This design was run with a modified .lib file in place of the original IHP SG13G2 PDK's. Gate delays, capacitances and power were changed (see the excerpt below), so these are not the results of the original IHP SG13G2. The PDK's .lef, .gds and wire RC files are unchanged.

===== src/rtl/reset_seq_pkg.sv =====
// Shared definitions for the staggered reset sequencer: FSM state encodings
// and the constant helper functions used to size its counters.
package reset_seq_pkg;

  localparam logic [1:0] HOLD       = 2'd0;
  localparam logic [1:0] RELEASE    = 2'd1;
  localparam logic [1:0] RUN        = 2'd2;
  localparam logic [1:0] ASSERT_SEQ = 2'd3;

  function automatic int clog2(input int value);
    int r;
    r = 0;
    while ((1 << r) < value) r++;
    return r;
  endfunction

  function automatic int max3(input int a, input int b, input int c);
    int m;
    m = (a > b) ? a : b;
    return (m > c) ? m : c;
  endfunction

endpackage


===== src/rtl/ce_divider.sv =====
// Clock-enable strobe generator: while en is high, ce pulses once every DIV
// cycles, the first pulse DIV cycles after en is first seen high.
module ce_divider
  import reset_seq_pkg::*;
#(
  parameter int DIV = 2
) (
  input  logic clk,
  input  logic rst,
  input  logic en,
  output logic ce
);

  localparam int             CW       = clog2(DIV + 1);
  localparam logic [CW-1:0] LAST_CNT = CW'(DIV - 1);

  logic [CW-1:0] r_cnt;
  logic          r_ce;

  always_ff @(posedge clk) begin
    if (rst || !en) begin
      r_cnt <= '0;
      r_ce  <= 1'b0;
    end else if (r_cnt == LAST_CNT) begin
      r_cnt <= '0;
      r_ce  <= 1'b1;
    end else begin
      r_cnt <= r_cnt + CW'(1);
      r_ce  <= 1'b0;
    end
  end

  assign ce = r_ce;

endmodule


===== src/rtl/reset_sequencer.sv =====
// Staggered per-channel reset sequencer with software re-sequence and a divided
// clock enable. Define RSTSEQ_ASSERT_STAGGER_EN to stagger assertion on sw_req.
module reset_sequencer
  import reset_seq_pkg::*;
#(
  parameter int   NUM_CH         = 4,
  parameter int   HOLD_CYCLES    = 4,
  parameter int   STAGGER_CYCLES = 2,
  parameter int   DIV            = 2,
  parameter logic RESET_ACTIVE   = 1'b1
) (
  input  logic              clk,
  input  logic              rst,
  input  logic              sw_req,
  output logic              sw_ack,
  output logic [NUM_CH-1:0] ch_rst,
  output logic              busy,
  output logic              done,
  output logic              ce
);

  localparam int              CW         = clog2(max3(HOLD_CYCLES, STAGGER_CYCLES, DIV) + 1);
  localparam int              IW         = (NUM_CH > 1) ? clog2(NUM_CH) : 1;
  localparam logic [CW-1:0]   HOLD_LAST  = CW'(HOLD_CYCLES - 1);
  localparam logic [CW-1:0]   STAG_LAST  = CW'(STAGGER_CYCLES - 1);
  localparam logic [IW-1:0]   LAST_CH    = IW'(NUM_CH - 1);
  localparam logic [NUM_CH-1:0] ALL_ACTIVE = {NUM_CH{RESET_ACTIVE}};
  localparam bit              SINGLE_CH  = (NUM_CH == 1);

  logic [1:0]        r_state;
  logic [CW-1:0]     r_cnt;
  logic [IW-1:0]     r_idx;
  logic [NUM_CH-1:0] r_ch_rst;
  logic              r_busy;
  logic              r_done;
  logic              r_sw_ack;
  logic              r_sw_pend;

  logic w_restart;
  logic w_last_release;
  logic w_ce_en;
  logic w_ce;

  assign w_restart      = (r_state == RUN) && sw_req;
  assign w_last_release = ((r_state == HOLD) && (r_cnt == HOLD_LAST) && SINGLE_CH) ||
                          ((r_state == RELEASE) && (r_cnt == STAG_LAST) && (r_idx == LAST_CH));
  // Masking with w_restart makes ce fall on the same edge as done.
  assign w_ce_en        = r_done && !w_restart;

  // NOTE: all state here uses non-blocking assignments, so the later
  // w_last_release block cleanly overrides the per-state updates above it.
  always_ff @(posedge clk) begin
    if (rst) begin
      r_state   <= HOLD;
      r_cnt     <= '0;
      r_idx     <= '0;
      r_ch_rst  <= ALL_ACTIVE;
      r_busy    <= 1'b1;
      r_done    <= 1'b0;
      r_sw_ack  <= 1'b0;
      r_sw_pend <= 1'b0;
    end else begin
      r_sw_ack <= 1'b0;
      case (r_state)
        HOLD: begin
          if (r_cnt == HOLD_LAST) begin
            r_cnt       <= '0;
            r_ch_rst[0] <= ~RESET_ACTIVE;
            r_idx       <= IW'(1);
            r_state     <= RELEASE;
          end else begin
            r_cnt <= r_cnt + CW'(1);
          end
        end
        RELEASE: begin
          if (r_cnt == STAG_LAST) begin
            r_cnt           <= '0;
            r_ch_rst[r_idx] <= ~RESET_ACTIVE;
            r_idx           <= r_idx + IW'(1);
          end else begin
            r_cnt <= r_cnt + CW'(1);
          end
        end
        RUN: begin
          if (sw_req) begin
            r_cnt     <= '0;
            r_busy    <= 1'b1;
            r_done    <= 1'b0;
            r_sw_pend <= 1'b1;
`ifdef RSTSEQ_ASSERT_STAGGER_EN
            r_ch_rst[LAST_CH] <= RESET_ACTIVE;
            r_idx             <= LAST_CH - IW'(1);
            r_state           <= SINGLE_CH ? HOLD : ASSERT_SEQ;
`else
            r_ch_rst <= ALL_ACTIVE;
            r_state  <= HOLD;
`endif
          end
        end
`ifdef RSTSEQ_ASSERT_STAGGER_EN
        ASSERT_SEQ: begin
          // Walk downwards; the hold period starts once channel 0 is asserted.
          if (r_cnt == STAG_LAST) begin
            r_cnt           <= '0;
            r_ch_rst[r_idx] <= RESET_ACTIVE;
            if (r_idx == '0) r_state <= HOLD;
            else             r_idx   <= r_idx - IW'(1);
          end else begin
            r_cnt <= r_cnt + CW'(1);
          end
        end
`endif
        default: r_state <= HOLD;
      endcase

      if (w_last_release) begin
        r_state   <= RUN;
        r_busy    <= 1'b0;
        r_done    <= 1'b1;
        r_sw_ack  <= r_sw_pend;
        r_sw_pend <= 1'b0;
      end
    end
  end

  ce_divider #(.DIV(DIV)) u_ce_divider (
    .clk (clk),
    .rst (rst),
    .en  (w_ce_en),
    .ce  (w_ce)
  );

  assign ch_rst = r_ch_rst;
  assign busy   = r_busy;
  assign done   = r_done;
  assign sw_ack = r_sw_ack;
  assign ce     = w_ce;

endmodule


===== config.mk =====
export PLATFORM = ihp-sg13g2
export DESIGN_NAME = reset_sequencer
export DESIGN_NICKNAME = d
export VERILOG_FILES = /design/src/rtl/reset_seq_pkg.sv /design/src/rtl/ce_divider.sv /design/src/rtl/reset_sequencer.sv
export SDC_FILE = /design/constraint.sdc
export NUM_CORES = 1
export LEC_CHECK = 0
export BUFFER_PORTS_ARGS = -buffer_cell sg13g2_buf_2
export CORE_AREA = 18 18 95 98
export DETAILED_ROUTE_END_ITERATION = 6
export DIE_AREA = 0 0 113 116
export GPL_ROUTABILITY_DRIVEN = 0
export LIB_FILES = /design/modified/sg13g2_stdcell_typ_1p20V_25C.lib
export PLACE_DENSITY_LB_ADDON = 0.25
export SETUP_SLACK_MARGIN = 0.2
export SKIP_CTS_REPAIR_TIMING = 1
export SLEW_MARGIN = 20
export SYNTH_ARGS = -nofsm -noshare
export SYNTH_HDL_FRONTEND = slang
export SYNTH_SLANG_ARGS = --single-unit

===== constraint.sdc =====
create_clock -name clk -period 3.8 [get_ports clk]
set_input_delay 0.57 -clock clk [delete_from_list [all_inputs] [get_ports clk]]
set_output_delay 0.57 -clock clk [all_outputs]
set_load 0.02 [all_outputs]

===== ihp-sg13g2_excerpts/config.mk =====
# Excerpt of ihp-sg13g2/config.mk
# The design's config.mk overrides what is set with ?=.
export DONT_USE_CELLS += \
sg13g2_lgcp_1 \
sg13g2_sighold \
sg13g2_slgcp_1 \
sg13g2_dfrbp_2
export MIN_ROUTING_LAYER    ?= Metal2
export MAX_ROUTING_LAYER    ?= Metal5

===== ihp-sg13g2_excerpts/tech.lef =====
# Excerpt of ihp-sg13g2/lef/sg13g2_tech.lef
LAYER Metal2
  TYPE ROUTING ;
  DIRECTION VERTICAL ;
  PITCH 0.48 ;
  WIDTH 0.20 ;
END Metal2
LAYER Metal3
  TYPE ROUTING ;
  DIRECTION HORIZONTAL ;
  PITCH 0.42 ;
  WIDTH 0.20 ;
END Metal3
LAYER Metal4
  TYPE ROUTING ;
  DIRECTION VERTICAL ;
  PITCH 0.48 ;
  WIDTH 0.20 ;
END Metal4
LAYER Metal5
  TYPE ROUTING ;
  DIRECTION HORIZONTAL ;
  PITCH 0.42 ;
  WIDTH 0.20 ;
END Metal5
# Excerpt of ihp-sg13g2/lef/sg13g2_stdcell.lef
SITE CoreSite
  CLASS CORE ;
  SIZE 0.48 BY 3.78 ;
END CoreSite

===== ihp-sg13g2_excerpts/setRC.tcl =====
# Excerpt of ihp-sg13g2/setRC.tcl
# kohm/um and pF/um, for estimates until the routed wires are extracted.
set_layer_rc -layer Metal2 -resistance 2.53519E-03 -capacitance 1.69121E-04
set_layer_rc -layer Metal3 -resistance 1.54329E-03 -capacitance 1.82832E-04
set_layer_rc -layer Metal4 -resistance 6.31424E-04 -capacitance 1.66454E-04
set_layer_rc -layer Metal5 -resistance 6.84051E-04 -capacitance 8.57431E-05
set_wire_rc -signal -resistance 2.07259E-03 -capacitance 1.73072E-04
set_wire_rc -clock -resistance 2.48603E-03 -capacitance 1.44812E-04

===== ihp-sg13g2_excerpts/modified/cells.lib =====
/* Modified .lib (not the original IHP SG13G2 values) */
/* Excerpt of the modified library that the flow read. It holds, for a selection of cell families,
   the type with the most total area after synthesis (run 1). Some cells of the worst setup path
   after synthesis (run 1) are included. Some of that path's arcs have their delay table, with only
   the index points near the path's slews and loads. The other tables are samples, cut to their
   first index points. Everything else is left out. */
/* /design/modified/sg13g2_stdcell_typ_1p20V_25C.lib (modified) */
library (sg13g2_stdcell_typ_1p20V_25C) {
  delay_model : table_lookup;
  capacitive_load_unit (1,pf);
  leakage_power_unit : "1pW";
  time_unit : "1ns";
  voltage_unit : "1V";
  nom_voltage : 1.2;
  power_lut_template (POWER_7x7ds1) {
    variable_1 : input_transition_time;
    variable_2 : total_output_net_capacitance;
  }
  lu_table_template (TIMING_DELAY_7x7ds1) {
    variable_1 : input_net_transition;
    variable_2 : total_output_net_capacitance;
  }
  power_lut_template (passive_POWER_7x1ds1) {
    variable_1 : input_transition_time;
  }
  cell (sg13g2_a21oi_1) {
    area : 9.072;
    cell_leakage_power : 101.885;
    pin (Y) {
      direction : "output";
      function : "!((A1*A2)+B1)";
      max_capacitance : 0.3;
      timing () {
        related_pin : "A1";
        timing_sense : negative_unate;
        timing_type : combinational;
        cell_rise (TIMING_DELAY_7x7ds1) {
          index_1 ("0.0186, 0.0966, 0.174");
          index_2 ("0.001, 0.0234");
          values ( \
            "0.0473793, 0.18049", \
            "0.0733743, 0.213274", \
            "0.087604, 0.240837" \
          );
        }
      }
      internal_power () {
        related_pin : "B1";
        rise_power (POWER_7x7ds1) {
          index_1 ("0.0186, 0.0966, 0.174");
          index_2 ("0.001, 0.0234");
          values ( \
            "0.00273393, 0.0032794", \
            "0.00266146, 0.00297601", \
            "0.0028492, 0.00288269" \
          );
        }
      }
    }
    pin (A1) {
      direction : "input";
      capacitance : 0.0030742;
      rise_capacitance : 0.00304564;
      fall_capacitance : 0.00310276;
    }
    pin (A2) {
      direction : "input";
      capacitance : 0.00311048;
      rise_capacitance : 0.00315774;
      fall_capacitance : 0.00306322;
    }
    pin (B1) {
      direction : "input";
      capacitance : 0.00293586;
      rise_capacitance : 0.00300778;
      fall_capacitance : 0.00286395;
    }
  }
  cell (sg13g2_and3_1) {
    area : 12.7008;
    cell_leakage_power : 105.597;
    pin (X) {
      direction : "output";
      function : "(A*B*C)";
      max_capacitance : 0.3;
      timing () {
        related_pin : "A";
        timing_sense : positive_unate;
        timing_type : combinational;
        cell_rise (TIMING_DELAY_7x7ds1) {
          index_1 ("0.0186, 0.0966");
          index_2 ("0.001, 0.0234, 0.039");
          values ( \
            "0.105183, 0.193644, 0.245081", \
            "0.142389, 0.231447, 0.283221" \
          );
        }
      }
    }
    pin (A) {
      direction : "input";
      capacitance : 0.00210465;
      rise_capacitance : 0.00209874;
      fall_capacitance : 0.00211055;
    }
    pin (B) {
      direction : "input";
      capacitance : 0.00208696;
      rise_capacitance : 0.00212192;
      fall_capacitance : 0.002052;
    }
    pin (C) {
      direction : "input";
      capacitance : 0.00209366;
      rise_capacitance : 0.00213859;
      fall_capacitance : 0.00204873;
    }
  }
  cell (sg13g2_dfrbpq_1) {
    area : 48.9888;
    cell_leakage_power : 275.679;
    pin (Q) {
      direction : "output";
      function : "IQ";
      max_capacitance : 0.3;
      timing () {
        related_pin : "CLK";
        timing_sense : non_unate;
        timing_type : rising_edge;
        cell_fall (TIMING_DELAY_7x7ds1) {
          index_1 ("0.0186, 0.0966, 0.174");
          index_2 ("0.001, 0.0234");
          values ( \
            "0.24377, 0.330406", \
            "0.303193, 0.390028", \
            "0.34314, 0.429929" \
          );
        }
      }
    }
    pin (CLK) {
      direction : "input";
      capacitance : 0.00243732;
      rise_capacitance : 0.00261303;
      fall_capacitance : 0.00223232;
      internal_power () {
        rise_power (passive_POWER_7x1ds1) {
          index_1 ("0.0186, 0.0966");
          values ( \
            "0.0169016, 0.0163106" \
          );
        }
      }
    }
    pin (D) {
      direction : "input";
      capacitance : 0.00124927;
      rise_capacitance : 0.00124039;
      fall_capacitance : 0.00125815;
    }
    pin (RESET_B) {
      direction : "input";
      capacitance : 0.00447626;
      rise_capacitance : 0.004485;
      fall_capacitance : 0.00446897;
    }
    ff (IQ,IQN) {
      clear : "RESET_B'";
      clocked_on : "CLK";
      next_state : "D";
    }
  }
  cell (sg13g2_inv_1) {
    area : 5.4432;
    cell_leakage_power : 47.2524;
    pin (Y) {
      direction : "output";
      function : "!(A)";
      max_capacitance : 0.3;
      timing () {
        related_pin : "A";
        timing_sense : negative_unate;
        timing_type : combinational;
        cell_rise (TIMING_DELAY_7x7ds1) {
          index_1 ("0.0186, 0.0966");
          index_2 ("0.001, 0.0234");
          values ( \
            "0.0193308, 0.0798031", \
            "0.0374434, 0.119736" \
          );
        }
      }
    }
    pin (A) {
      direction : "input";
      capacitance : 0.00215059;
      rise_capacitance : 0.0021894;
      fall_capacitance : 0.00211178;
    }
  }
  cell (sg13g2_mux2_1) {
    area : 18.144;
    cell_leakage_power : 214.315;
    pin (X) {
      direction : "output";
      function : "(!S*A0)+(S*A1)";
      max_capacitance : 0.3;
      timing () {
        related_pin : "A0";
        timing_sense : positive_unate;
        timing_type : combinational;
        cell_rise (TIMING_DELAY_7x7ds1) {
          index_1 ("0.0186, 0.0966");
          index_2 ("0.001, 0.0234, 0.039");
          values ( \
            "0.0894269, 0.169364, 0.21961", \
            "0.129626, 0.209939, 0.260294" \
          );
        }
      }
    }
    pin (A0) {
      direction : "input";
      capacitance : 0.00205761;
      rise_capacitance : 0.00208903;
      fall_capacitance : 0.00202618;
    }
    pin (A1) {
      direction : "input";
      capacitance : 0.00213461;
      rise_capacitance : 0.00216591;
      fall_capacitance : 0.00210332;
    }
    pin (S) {
      direction : "input";
      capacitance : 0.00373723;
      rise_capacitance : 0.00377148;
      fall_capacitance : 0.00370298;
    }
  }
  cell (sg13g2_nand2_1) {
    area : 7.2576;
    cell_leakage_power : 47.1224;
    pin (Y) {
      direction : "output";
      function : "!(A*B)";
      max_capacitance : 0.3;
    }
    pin (A) {
      direction : "input";
      capacitance : 0.00242418;
      rise_capacitance : 0.00245922;
      fall_capacitance : 0.00238914;
    }
    pin (B) {
      direction : "input";
      capacitance : 0.00250162;
      rise_capacitance : 0.00260067;
      fall_capacitance : 0.00240257;
    }
  }
  cell (sg13g2_nand2b_1) {
    area : 9.072;
    pin (Y) {
      direction : "output";
      function : "!(!A_N*B)";
      max_capacitance : 0.3;
      timing () {
        related_pin : "A_N";
        timing_sense : positive_unate;
        timing_type : combinational;
        cell_rise (TIMING_DELAY_7x7ds1) {
          index_1 ("0.0186, 0.0966, 0.174");
          index_2 ("0.001, 0.0234, 0.039");
          values ( \
            "0.0854274, 0.192803, 0.264178", \
            "0.140123, 0.248435, 0.320117", \
            "0.174619, 0.283922, 0.35549" \
          );
        }
      }
    }
    pin (A_N) {
      direction : "input";
      capacitance : 0.00188343;
      rise_capacitance : 0.00190856;
      fall_capacitance : 0.0018583;
    }
    pin (B) {
      direction : "input";
      capacitance : 0.00254131;
      rise_capacitance : 0.00264072;
      fall_capacitance : 0.00244191;
    }
  }
  cell (sg13g2_nand2b_2) {
    area : 14.5152;
    pin (Y) {
      direction : "output";
      function : "!(!A_N*B)";
      max_capacitance : 0.6;
      timing () {
        related_pin : "A_N";
        timing_sense : positive_unate;
        timing_type : combinational;
        cell_fall (TIMING_DELAY_7x7ds1) {
          index_1 ("0.0186, 0.0966");
          index_2 ("0.001, 0.0468");
          values ( \
            "0.13811, 0.308702", \
            "0.200715, 0.371675" \
          );
        }
      }
    }
    pin (A_N) {
      direction : "input";
      capacitance : 0.00184773;
      rise_capacitance : 0.00187496;
      fall_capacitance : 0.00182052;
    }
    pin (B) {
      direction : "input";
      capacitance : 0.00471715;
      rise_capacitance : 0.00479504;
      fall_capacitance : 0.00463927;
    }
  }
  cell (sg13g2_nor2_1) {
    area : 7.2576;
    cell_leakage_power : 80.4358;
    pin (Y) {
      direction : "output";
      function : "!(A+B)";
      max_capacitance : 0.3;
    }
    pin (A) {
      direction : "input";
      capacitance : 0.00212848;
      rise_capacitance : 0.00210853;
      fall_capacitance : 0.00214843;
    }
    pin (B) {
      direction : "input";
      capacitance : 0.00204334;
      rise_capacitance : 0.00209494;
      fall_capacitance : 0.00199174;
    }
  }
  cell (sg13g2_nor2b_2) {
    area : 12.7008;
    pin (Y) {
      direction : "output";
      function : "!(A+!B_N)";
      max_capacitance : 0.6;
      timing () {
        related_pin : "B_N";
        timing_sense : positive_unate;
        timing_type : combinational;
        cell_rise (TIMING_DELAY_7x7ds1) {
          index_1 ("0.174, 0.3294, 0.6408");
          index_2 ("0.001, 0.0468");
          values ( \
            "0.198562, 0.389432", \
            "0.250454, 0.443563", \
            "0.322256, 0.521667" \
          );
        }
      }
    }
    pin (A) {
      direction : "input";
      capacitance : 0.00397016;
      rise_capacitance : 0.00407959;
      fall_capacitance : 0.00386073;
    }
    pin (B_N) {
      direction : "input";
      capacitance : 0.00187633;
      rise_capacitance : 0.00190751;
      fall_capacitance : 0.00184514;
    }
  }
  cell (sg13g2_nor4_2) {
    area : 21.7728;
    pin (Y) {
      direction : "output";
      function : "!(A+B+C+D)";
      max_capacitance : 0.6;
      timing () {
        related_pin : "B";
        timing_sense : negative_unate;
        timing_type : combinational;
        cell_rise (TIMING_DELAY_7x7ds1) {
          index_1 ("0.0966, 0.174");
          index_2 ("0.001, 0.0468, 0.078");
          values ( \
            "0.184481, 0.571071, 0.829907", \
            "0.207598, 0.600799, 0.860182" \
          );
        }
      }
    }
    pin (A) {
      direction : "input";
      capacitance : 0.00403122;
      rise_capacitance : 0.00398464;
      fall_capacitance : 0.00407778;
    }
    pin (B) {
      direction : "input";
      capacitance : 0.00400201;
      rise_capacitance : 0.00398987;
      fall_capacitance : 0.00401415;
    }
    pin (C) {
      direction : "input";
      capacitance : 0.00397044;
      rise_capacitance : 0.0039901;
      fall_capacitance : 0.00395078;
    }
    pin (D) {
      direction : "input";
      capacitance : 0.00387378;
      rise_capacitance : 0.00400308;
      fall_capacitance : 0.00374448;
    }
  }
  cell (sg13g2_o21ai_1) {
    area : 9.072;
    cell_leakage_power : 62.0536;
    pin (Y) {
      direction : "output";
      function : "!((A1+A2)*B1)";
      max_capacitance : 0.3;
      timing () {
        related_pin : "A1";
        timing_sense : negative_unate;
        timing_type : combinational;
        cell_rise (TIMING_DELAY_7x7ds1) {
          index_1 ("0.0186, 0.0966, 0.174");
          index_2 ("0.001, 0.0234, 0.039");
          values ( \
            "0.0728572, 0.243753, 0.360773", \
            "0.10393, 0.279075, 0.396402", \
            "0.124134, 0.309304, 0.427061" \
          );
        }
      }
      internal_power () {
        related_pin : "B1";
        rise_power (POWER_7x7ds1) {
          index_1 ("0.0186, 0.0966");
          index_2 ("0.001, 0.0234, 0.039");
          values ( \
            "0.00163983, 0.00213711, 0.00212973", \
            "0.00149133, 0.00190857, 0.0019463" \
          );
        }
      }
    }
    pin (A1) {
      direction : "input";
      capacitance : 0.00279839;
      rise_capacitance : 0.00287527;
      fall_capacitance : 0.0027215;
    }
    pin (A2) {
      direction : "input";
      capacitance : 0.0027727;
      rise_capacitance : 0.00292786;
      fall_capacitance : 0.00261754;
    }
    pin (B1) {
      direction : "input";
      capacitance : 0.00266399;
      rise_capacitance : 0.00273868;
      fall_capacitance : 0.0025893;
    }
  }
  cell (sg13g2_or3_2) {
    area : 14.5152;
    cell_leakage_power : 126.085;
    pin (X) {
      direction : "output";
      function : "(A+B+C)";
      max_capacitance : 0.6;
      timing () {
        related_pin : "A";
        timing_sense : positive_unate;
        timing_type : combinational;
        cell_rise (TIMING_DELAY_7x7ds1) {
          index_1 ("0.0186, 0.0966");
          index_2 ("0.001, 0.0468");
          values ( \
            "0.0804262, 0.159976", \
            "0.127705, 0.208018" \
          );
        }
      }
    }
    pin (A) {
      direction : "input";
      capacitance : 0.00243055;
      rise_capacitance : 0.00243834;
      fall_capacitance : 0.00242275;
    }
    pin (B) {
      direction : "input";
      capacitance : 0.00237025;
      rise_capacitance : 0.00240295;
      fall_capacitance : 0.00233754;
    }
    pin (C) {
      direction : "input";
      capacitance : 0.00225291;
      rise_capacitance : 0.0023453;
      fall_capacitance : 0.00216051;
    }
  }
  cell (sg13g2_tiehi) {
    area : 7.2576;
    cell_leakage_power : 50.5175;
    pin (L_HI) {
      direction : "output";
      function : "1";
    }
  }
}

The following results are with the modified .lib, not the original.
Use of the excerpt's cells after synthesis (run 1)
instances and area
  cell             number  area (um2)
  dfrbpq_1         18      881.8
  a21oi_1          12      108.9
  o21ai_1          8       72.6
  inv_1            11      59.9
  nand2_1          8       58.1
  nor2_1           6       43.5
  nand2b_2         2       29.0
  nor4_2           1       21.8
  mux2_1           1       18.1
  nand2b_1         2       18.1
  or3_2            1       14.5
  and3_1           1       12.7
  nor2b_2          1       12.7
  tiehi            1       7.3
  other types (7)  13      139.7
  total            86      1,498.7

Worst setup path after synthesis (run 1), arc by arc
No wires, ideal clock.

launch
  path kind = reg2reg
  clock arrival at the launching flip-flop = 0.0000 ns

arc by arc
  cell      arc       transitions   input transition (ns)  fanout  output load (pF)  cell delay (ns)  output arrival (ns)
  dfrbpq_1  CLK to Q  rise to fall  0.0000                 7       0.0159            0.2871           0.2871
  nand2b_2  A_N to Y  fall to fall  0.0903                 5       0.0123            0.2378           0.5249
  nor4_2    B to Y    fall to rise  0.1060                 5       0.0120            0.2807           0.8056
  nor2b_2   B_N to Y  rise to rise  0.2355                 3       0.0071            0.2445           1.0501
  nand2b_1  A_N to Y  rise to rise  0.0727                 1       0.0012            0.1245           1.1746

end of the path
  arrival time = 1.1746 ns
  required time = 3.5913 ns
  setup slack = 2.4168 ns

The following results are with the modified .lib, not the original.
==> flow_summary_export.csv, run 1 <==
group,metric,value,unit
finish,n_antenna_cell,0,
critical_path,cp-endpoint,"done",
placement,port_buffers,10,
placement,pre_cts_ws,2170,ps
power_and_ir_drop,intPower,461,uW
power_and_ir_drop,switching_share,9.96,%
critical_path,path_cells,"nand2b_2 > nor4_2 > nor2b_2 > nand2b_1",
critical_path,cp.required,3810,ps
die,rows,20,
drt,vias_per_cell,5.17,
critical_path,ff2ff_path_depth,4,
logic_synthesis,synth_area_per_cell,17.4,sq um
grt,grt_usage,2.88,%
logic_synthesis,synth.area.top_cells,"dfrbpq_1 (59%), a21oi_1 (7.3%), o21ai_1 (4.8%)",
placement,dp_hpwl,1.78,mm
drt,wl_metal2,1.24,mm
critical_path,cp_num_buf_inv,0,
critical_path,reg2reg_to,"done",
drt,drt_iter0_drc,48,
critical_path,crit_type,"register to register",
grt,grt_overflow_total,0,
critical_path,slowest_delay,360,ps
critical_path,end_kind,"register",
timing,setup_viol,0,
clock_tree,clk_latency,220,ps
logic_synthesis,synth_top_area_share,58.8,%
timing,timing.fmax,611,MHz
clock_tree,cts_tree,"done",
clock_tree,clock_sinks,18,
grt,metal4_usage,0,%
timing,fin_skew,4.51,ps
logic_synthesis,synth_area,1500,sq um
die,die_h,116,microns
grt,grt_use_metal3,4.42,%
finish,drive_above_1_share,18.9,%
hold_path,hp-start,"u_ce_divider.r_cnt[1]",
clock_tree,cts_buffer_depth,2,
die,dieArea,13100,sq um
critical_path,critPathSlowestCell,"nor4_2",
drt,metal4_length,3,microns
finish,final_nets,125,
clock_tree,ctsRootBufferMaster,"buf_4",
finish,n_fill_cell,402,
grt,grt_pass1_vias,671,
logic_synthesis,synth.largest_area_cell,"dfrbpq_1",
critical_path,critPathTopFamily,"simple AND/OR/NAND/NOR gates",
logic_synthesis,ys_seq_area_share,58.8,%
grt,grtUsagemetal2,7.39,%
die,start_util,26.0,%
drt,route.metal3.wl,1.02,mm
logic_synthesis,syn_inst,86,
power_and_ir_drop,clkPwrFrac,21.3,%
grt,gr-max-usage-layer,"Metal2",
die,core,5770,sq um
clock_tree,clk_pin_slew,40,ps
die,tapcell.inserted,0,
critical_path,start_kind,"register",
logic_synthesis,synth_cell_types,21,
power_and_ir_drop,power_frac_seq,75.8,%
finish,area_delta_synth_final,21.3,%
drt,via_count,631,
critical_path,reg2reg_from,"r_state[1]",
timing,setup_ws,2160,ps
timing,drv_fanout,0,
timing,period_minus_slack,1640,ps
timing,period_share,43.1,%
timing,rsz0062_at_grt,"no",
power_and_ir_drop,power_density,282,nW/um^2
power_and_ir_drop,combPwrFrac,3.0,%
drt,dr.pass1.iters,4,
grt,antenna_found_initial,0,
drt,routed_wl,2.27,mm
run,max-cap-violations,0,
timing,report.final.slew_viol_count,0,
logic_synthesis,yosys_warnings,1,
power_and_ir_drop,peakVddDrop,1450,uV
clock_tree,cts_buffers,5,
grt,grt_pass1_wl,3.97,mm
critical_path,critPathMaxFanout,7,
outcome,status,"completed",
timing,max-slew-margin-rel,87.4,%
clock_tree,cts_max_level,2,
die,fp.dieW,113,microns
power_and_ir_drop,netSwitchingPower,51.0,uW
critical_path,path_depth,4,
timing,tns,0,ps
drt,drc,0,
hold_path,hold_path.class,"register to register",
timing,worst_pin_slew,315,ps
critical_path,crit_arrival,1650,ps
critical_path,critPathLaunch,"r_state[1]",
power_and_ir_drop,leakagePower,214,nW
drt,postRouteAntennaNets,0,
logic_synthesis,ys_seq_elements,18,
drt,wl_per_cell,18.6,microns
critical_path,regToRegSetupSlack,2160,ps
grt,grt_max_degree,9,
timing,hold_viol_final,0,
die,pin_count,11,
layout by cell type, fill, tap and decap left out, drive strengths merged:
cell	n
nor3	4
tiehi	18
o21ai	8
inv	11
mux2	1
nand2b	4
buf	19
a21oi	12
nor2b	2
dfrbpq	18
nand2	8
or2	1
a221oi	1
and3	1
or3	1
nor4	3
nor2	6
a21o	3
and2	1
flip-flops by register name, summed over array words and instances, names as in the netlist:
name,count
ch_rst,4
r_cnt,3
r_idx,2
r_state,2
u_ce_divider.r_cnt,2
busy,1
done,1
r_sw_pend,1
sw_ack,1
u_ce_divider.ce,1
cell type report:
class                      instances  area [sq um]  area share, %
timing repair buffer              12           105           5.79
inverter                          11          59.9           3.29
multi-input combinational         56           550           30.2
sequential                        18           882           48.5
clock buffer                       7          90.7           4.99
tie                               18           131           7.19
through the flow:
step / hold WS [ps] / utilization (%) / area [sq um] / power, mW / cells
floorplan: 367 / - / 1620 / 0.402 / 103
global placement: 383 / 29.9 / 1730 / 0.408 / 115
detailed placement: 384 / 29.9 / 1730 / 0.408 / 115
CTS: 405 / 31.5 / 1820 / 0.516 / 122
global route: 438 / 31.5 / 1820 / 0.527 / 122
finish: 398 / 31.5 / 1820 / 0.512 / 122
routing by layer:
metal / vias up / part of all wire [%]
Metal1: 359 / -
Metal5: - / 0
Metal2: 268 / 55
Metal3: 4 / 45
Metal4: 0 / 0.13
cell families after synthesis:
logic type             after synthesis  share of synthesized area, %
flip-flops                          18                          58.8
AO/OA/AOI/OAI                       24                          15.6
multiplexers                         1                          1.21
buffers and inverters               11                          4.00
other                                1                         0.484
AND/OR/NAND/NOR                     31                          19.9
power groups by stage:
stage / Combinational, mW / Clock [mW] / Sequential (mW)
CTS: 0.0151 / 0.113 / 0.388
finish: 0.0152 / 0.109 / 0.388
floorplan: 0.00907 / 0 / 0.393
detailed placement: 0.0149 / 0 / 0.393
global placement: 0.0150 / 0 / 0.393
global route: 0.0176 / 0.122 / 0.388
Yosys cell counts:
cell type,number
nor3_1,4
o21ai_1,8
nor2_1,6
dfrbpq_1,18
nor4_2,1
or2_2,1
tiehi,1
mux2_1,1
nor4_1,2
nor2b_1,1
nand2b_1,2
nand2b_2,2
and2_1,1
inv_1,11
a21o_1,3
nand2_1,8
a21oi_1,12
and3_1,1
nor2b_2,1
a221oi_1,1
or3_2,1
worst min-delay path by stage:
stage / to / slack (ps) / cells past startpoint
3_3_place_gp: u_ce_divider.ce / 380 / 1
5_1_grt: u_ce_divider.r_cnt[1] / 440 / 2
4_1_cts: u_ce_divider.ce / 400 / 1
6_report: u_ce_divider.ce / 400 / 1
3_5_place_dp: u_ce_divider.ce / 380 / 1
2_1_floorplan: u_ce_divider.ce / 370 / 1
(Power assumes the default switching activity.)
==> run 2: changes to the inputs <==
--- a/config.mk
+++ b/config.mk
@@ -5,10 +5,11 @@
 export SDC_FILE = /design/constraint.sdc
 export NUM_CORES = 1
 export LEC_CHECK = 0
+export ABC_AREA = 1
 export BUFFER_PORTS_ARGS = -buffer_cell sg13g2_buf_2
-export CORE_AREA = 18 18 95 98
+export CORE_AREA = 18 18 97 100
 export DETAILED_ROUTE_END_ITERATION = 6
-export DIE_AREA = 0 0 113 116
+export DIE_AREA = 0 0 115 118
 export GPL_ROUTABILITY_DRIVEN = 0
 export LIB_FILES = /design/modified/sg13g2_stdcell_typ_1p20V_25C.lib
 export PLACE_DENSITY_LB_ADDON = 0.25
==> constraint.sdc (replaced) <==
create_clock -name clk -period 1.3 [get_ports clk]
set_input_delay 0.195 -clock clk [delete_from_list [all_inputs] [get_ports clk]]
set_output_delay 0.195 -clock clk [all_outputs]
set_load 0.02 [all_outputs]
The following results are with the modified .lib, not the original.
==> flow_summary_export.csv, run 2 <==
group,metric,value,unit
finish,n_fill_cell,438,
timing,worst_pin_slew,190,ps
die,start_util,25.1,%
clock_tree,cts_max_level,2,
clock_tree,clock_sinks,18,
timing,period_minus_slack,1210,ps
clock_tree,clk_pin_slew,50,ps
die,fp.dieW,115,microns
critical_path,regToRegSetupSlack,90,ps
timing,tns,0,ps
drt,vias_per_cell,5.01,
finish,final_nets,147,
drt,postRouteAntennaNets,0,
grt,grt_max_degree,9,
timing,max-slew-margin-rel,92.4,%
power_and_ir_drop,power_density,757,nW/um^2
power_and_ir_drop,power_frac_seq,75.1,%
critical_path,start_kind,"register",
grt,grtUsagemetal2,6.54,%
grt,gr-max-usage-layer,"Metal2",
outcome,status,"completed",
finish,drive_above_1_share,31.3,%
logic_synthesis,synth_cell_types,21,
critical_path,cp.required,1330,ps
logic_synthesis,synthTopCellsByCount,"inv_1 (20), dfrbpq_1 (18), a21oi_1 (13), nor2_1 (10), o21ai_1 (7)",
logic_synthesis,synth.largest_area_cell,"dfrbpq_1",
timing,rsz0062_at_grt,"yes",
finish,final_cell_mix,"inv_1 (19), tiehi (18), dfrbpq_1 (13), buf_2 (13), a21oi_1 (11)",
drt,wl_per_cell,18.1,microns
logic_synthesis,ys_seq_area_share,56.3,%
die,pin_count,11,
run,max-cap-violations,0,
logic_synthesis,synth_top_area_share,56.3,%
logic_synthesis,yosys_warnings,1,
clock_tree,clk_latency,220,ps
logic_synthesis,ys_seq_elements,18,
grt,grt_pass1_vias,690,
timing,setup_viol,0,
timing,drv_fanout,0,
timing,period_share,93.2,%
timing,report.final.slew_viol_count,0,
timing,setup_ws,88.4,ps
drt,via_count,721,
die,tapcell.inserted,0,
clock_tree,ctsRootBufferMaster,"buf_4",
die,core,6250,sq um
power_and_ir_drop,intPower,1.36,mW
timing,hold_viol_final,0,
placement,dp_hpwl,1.83,mm
critical_path,crit_type,"register to register",
drt,drt_iter0_drc,70,
die,die_h,118,microns
die,dieArea,13600,sq um
finish,final_common_cell,"inv_1",
critical_path,crit_arrival,1240,ps
logic_synthesis,synth_area_per_cell,15.8,sq um
timing,fin_hold_ws,199,ps
grt,grt_overflow_total,0,
grt,grt_pass1_wl,3.85,mm
power_and_ir_drop,netSwitchingPower,163,uW
finish,n_antenna_cell,0,
grt,grt_usage,2.65,%
power_and_ir_drop,peakVddDrop,2480,uV
drt,routed_wl,2.61,mm
finish,largest_reg_flops,4,
die,rows,21,
logic_synthesis,yosysMostFrequentCell,"inv_1",
clock_tree,cts_tree,"done",
grt,grt_use_metal3,4.15,%
power_and_ir_drop,leakagePower,229,nW
logic_synthesis,syn_inst,99,
logic_synthesis,synth_area,1570,sq um
finish,area_delta_synth_final,28.6,%
grt,antenna_found_initial,0,
drt,drc,0,
power_and_ir_drop,switching_share,10.7,%
power_and_ir_drop,clkPwrFrac,21.0,%
drt,dr.pass1.iters,4,
placement,port_buffers,10,
critical_path,end_kind,"register",
clock_tree,cts_buffers,5,
power_and_ir_drop,combPwrFrac,3.8,%
placement,pre_cts_ws,28.1,ps
critical_path,critPathMaxFanout,6,
timing,timing.fmax,825,MHz
clock_tree,cts_buffer_depth,2,
timing,fin_skew,5.22,ps
grt,metal4_usage,0.136,%
hold_path,hold_path.class,"input pin to register",
logic_synthesis,synth.area.top_cells,"dfrbpq_1 (56%), a21oi_1 (7.5%), inv_1 (6.9%)",
logic_synthesis,synthFlopType,"dfrbpq_1",
run 2: cell families (layout without fill, tap and decap cells):
logic type	count (synthesis)	in the layout	share of synthesized area [%]
compound gates	21	21	12.3
simple gates	36	36	22.0
other cells	1	18	0.463
flops	18	18	56.3
buf+inv	23	51	9.03
run 2: per-layer routing:
| metal | vias up | routed length, microns |
|---|---|---|
| Metal1 | 403 | - |
| Metal2 | 303 | 1420 |
| Metal3 | 15 | 1060 |
| Metal4 | 0 | 126 |
| Metal5 | - | 0 |
run 2: stage by stage:
stage | std cells | area [sq um] | power, mW | utilization, %
finish | 144 | 2020 | 1.53 | 32.3
global route | 144 | 2020 | 1.58 | 32.3
CTS | 134 | 1880 | 1.52 | 30.1
detailed placement | 127 | 1790 | 1.20 | 28.6
global placement | 127 | 1790 | 1.20 | 28.6
floorplan | 116 | 1690 | 1.19 | -
run 2: worst paths after layout:
check | start | endpoint | cells after the start
min | rst | r_idx[1] | 2
max | r_cnt[0] | sw_ack | 5
max reg2reg | r_cnt[0] | sw_ack | 5
min reg2reg | u_ce_divider.r_cnt[1] | u_ce_divider.r_cnt[1] | 2
run 2: critical path, stage by stage (launching register included):
cell and delay, ps:
dfrbpq_2 320, inv_2 50, nor3_2 140, nand2_2 150, nor2b_2 190, and3_1 180
run 2: final cells by class:
type / count / area (sq um) / share of cell area [%]
inverters: 23 / 143 / 7.11
multi-input cells: 57 / 588 / 29.2
flip-flops and latches: 18 / 891 / 44.2
clock buffers: 7 / 90.7 / 4.50
repair buffers: 21 / 172 / 8.55
tie cells: 18 / 131 / 6.48
run 2: power groups by stage:
stage | sequential, mW | combinational, mW | clock [mW]
2_1_floorplan | 1.16 | 0.0308 | 0
3_3_place_gp | 1.16 | 0.0464 | 0
3_5_place_dp | 1.16 | 0.0462 | 0
4_1_cts | 1.14 | 0.0464 | 0.335
5_1_grt | 1.15 | 0.0670 | 0.363
6_report | 1.15 | 0.0587 | 0.321
==> run 3: changes to the inputs <==
--- a/config.mk
+++ b/config.mk
@@ -6,13 +6,14 @@
 export NUM_CORES = 1
 export LEC_CHECK = 0
 export ABC_AREA = 1
-export BUFFER_PORTS_ARGS = -buffer_cell sg13g2_buf_2
 export CORE_AREA = 18 18 97 100
+export CTS_BUF_LIST = sg13g2_buf_4
 export DETAILED_ROUTE_END_ITERATION = 6
 export DIE_AREA = 0 0 115 118
+export DONT_BUFFER_PORTS = 1
 export GPL_ROUTABILITY_DRIVEN = 0
 export LIB_FILES = /design/modified/sg13g2_stdcell_typ_1p20V_25C.lib
-export PLACE_DENSITY_LB_ADDON = 0.25
+export PLACE_DENSITY = 0.4
 export SETUP_SLACK_MARGIN = 0.2
 export SKIP_CTS_REPAIR_TIMING = 1
 export SLEW_MARGIN = 20
The following results are with the modified .lib, not the original.
==> flow_summary_export.csv, run 3 (synthesized netlist as in run 2, its figures left out) <==
group,metric,value,unit
drt,metal4_length,19,microns
critical_path,critPathMaxFanout,6,
die,tapcell.inserted,0,
die,start_util,25.1,%
drt,via_count,689,
timing,period_minus_slack,1190,ps
drt,postRouteAntennaNets,0,
critical_path,cp_num_buf_inv,1,
power_and_ir_drop,peakVddDrop,2720,uV
critical_path,critPathTopFamily,"simple AND/OR/NAND/NOR gates",
die,pin_count,11,
placement,pre_cts_ws,64.0,ps
grt,grt_max_degree,9,
placement,dp_hpwl,1.88,mm
clock_tree,clock_sinks,18,
clock_tree,clk_latency,220,ps
clock_tree,cts_buffer_depth,2,
timing,hold_viol_final,0,
timing,period_share,91.5,%
die,dieArea,13600,sq um
drt,dr.pass1.iters,4,
drt,route.metal3.wl,1.11,mm
timing,report.final.slew_viol_count,0,
outcome,status,"completed",
critical_path,critPathSlowestCell,"dfrbpq_2",
grt,grt_overflow_total,0,
timing,fin_skew,4.68,ps
timing,worst_pin_slew,271,ps
drt,wl_metal2,1.39,mm
clock_tree,cts_tree,"done",
die,fp.dieW,115,microns
die,die_h,118,microns
finish,n_antenna_cell,0,
critical_path,slowest_delay,330,ps
timing,timing.fmax,841,MHz
die,rows,21,
timing,setup_viol,0,
grt,grt_usage,2.69,%
timing,rsz0062_at_grt,"yes",
clock_tree,clk_pin_slew,50,ps
grt,grt_pass1_wl,3.79,mm
critical_path,path_cells,"inv_2 > nor3_2 > nand2_2 > nor2b_2 > and3_1",
finish,largest_reg_flops,4,
drt,routed_wl,2.52,mm
critical_path,start_kind,"register",
placement,port_buffers,0,
drt,vias_per_cell,5.07,
critical_path,crit_type,"register to register",
finish,final_cell_mix,"inv_1 (20), tiehi (18), dfrbpq_1 (13), buf_1 (11), a21oi_1 (10)",
finish,final_common_cell,"inv_1",
timing,max-slew-margin-rel,89.2,%
timing,setup_ws,110,ps
finish,area_delta_synth_final,23.6,%
power_and_ir_drop,power_density,770,nW/um^2
finish,drive_above_1_share,25.7,%
die,core,6250,sq um
drt,drc,0,
finish,n_fill_cell,450,
grt,antenna_found_initial,0,
critical_path,cp.required,1330,ps
timing,drv_fanout,0,
critical_path,crit_arrival,1220,ps
clock_tree,cts_buffers,5,
clock_tree,ctsRootBufferMaster,"buf_4",
drt,wl_per_cell,18.5,microns
critical_path,end_kind,"register",
drt,drt_iter0_drc,49,
timing,tns,0,ps
finish,final_nets,139,
run,max-cap-violations,0,
hold_path,hold_path.class,"input pin to register",
power_and_ir_drop,leakagePower,233,nW
clock_tree,cts_max_level,2,
grt,grt_pass1_vias,674,
## run 3: cell count changes in the layout (fill, tap and decap cells not counted), sizes merged
cell	change
buf	-10
inv	+2
## run 3: worst reg2reg max path, stage delays in order (launching register included)
cell and delay [ps]:
dfrbpq_2 330, inv_2 40, nor3_2 130, nand2_2 150
nor2b_2 170, and3_1 180
## run 3: final timing paths
path              cells after the start                   from  slack (ps)               endpoint
setup / recovery                      5               r_cnt[0]         110                 sw_ack
hold / removal                        1                    rst          40               r_idx[1]
hold reg to reg                       2  u_ce_divider.r_cnt[1]         410  u_ce_divider.r_cnt[1]
setup reg to reg                      5               r_cnt[0]         110                 sw_ack
## run 3: layout make-up
type	instances	area, sq um	area share, %
clock buffers	5	72.6	3.75
clock inverters	2	10.9	0.562
inverters	23	145	7.49
multi-input cells	57	590	30.4
flip-flops and latches	18	891	46.0
tie cells	18	131	6.74
repair buffers	13	98.0	5.06
## run 3: metal layers
metal	global-route usage, %	part of all wire [%]	up-vias
Metal1	-	-	386
Metal2	6.30	55	299
Metal3	4.59	44	4
Metal4	0	0.75	0
Metal5	0	0	-
## run 3: report_power, final
part	total, mW	internal [mW]	switching, mW
clock	0.293	0.174	0.119
sequential	1.15	1.14	0.00956
combinational	0.0510	0.0203	0.0307
total	1.49	1.33	0.159
## run 3: through the flow
stage / hold WS [ps] / power, mW / utilization, % / area (sq um) / instances
2_1_floorplan: 268 / 1.19 / - / 1690 / 116
6_report: 38.2 / 1.49 / 31.0 / 1940 / 136
3_3_place_gp: 276 / 1.20 / 27.3 / 1710 / 118
3_5_place_dp: 278 / 1.20 / 27.3 / 1710 / 118
5_1_grt: 22.5 / 1.54 / 31.0 / 1940 / 136
4_1_cts: 29.5 / 1.49 / 28.6 / 1790 / 125
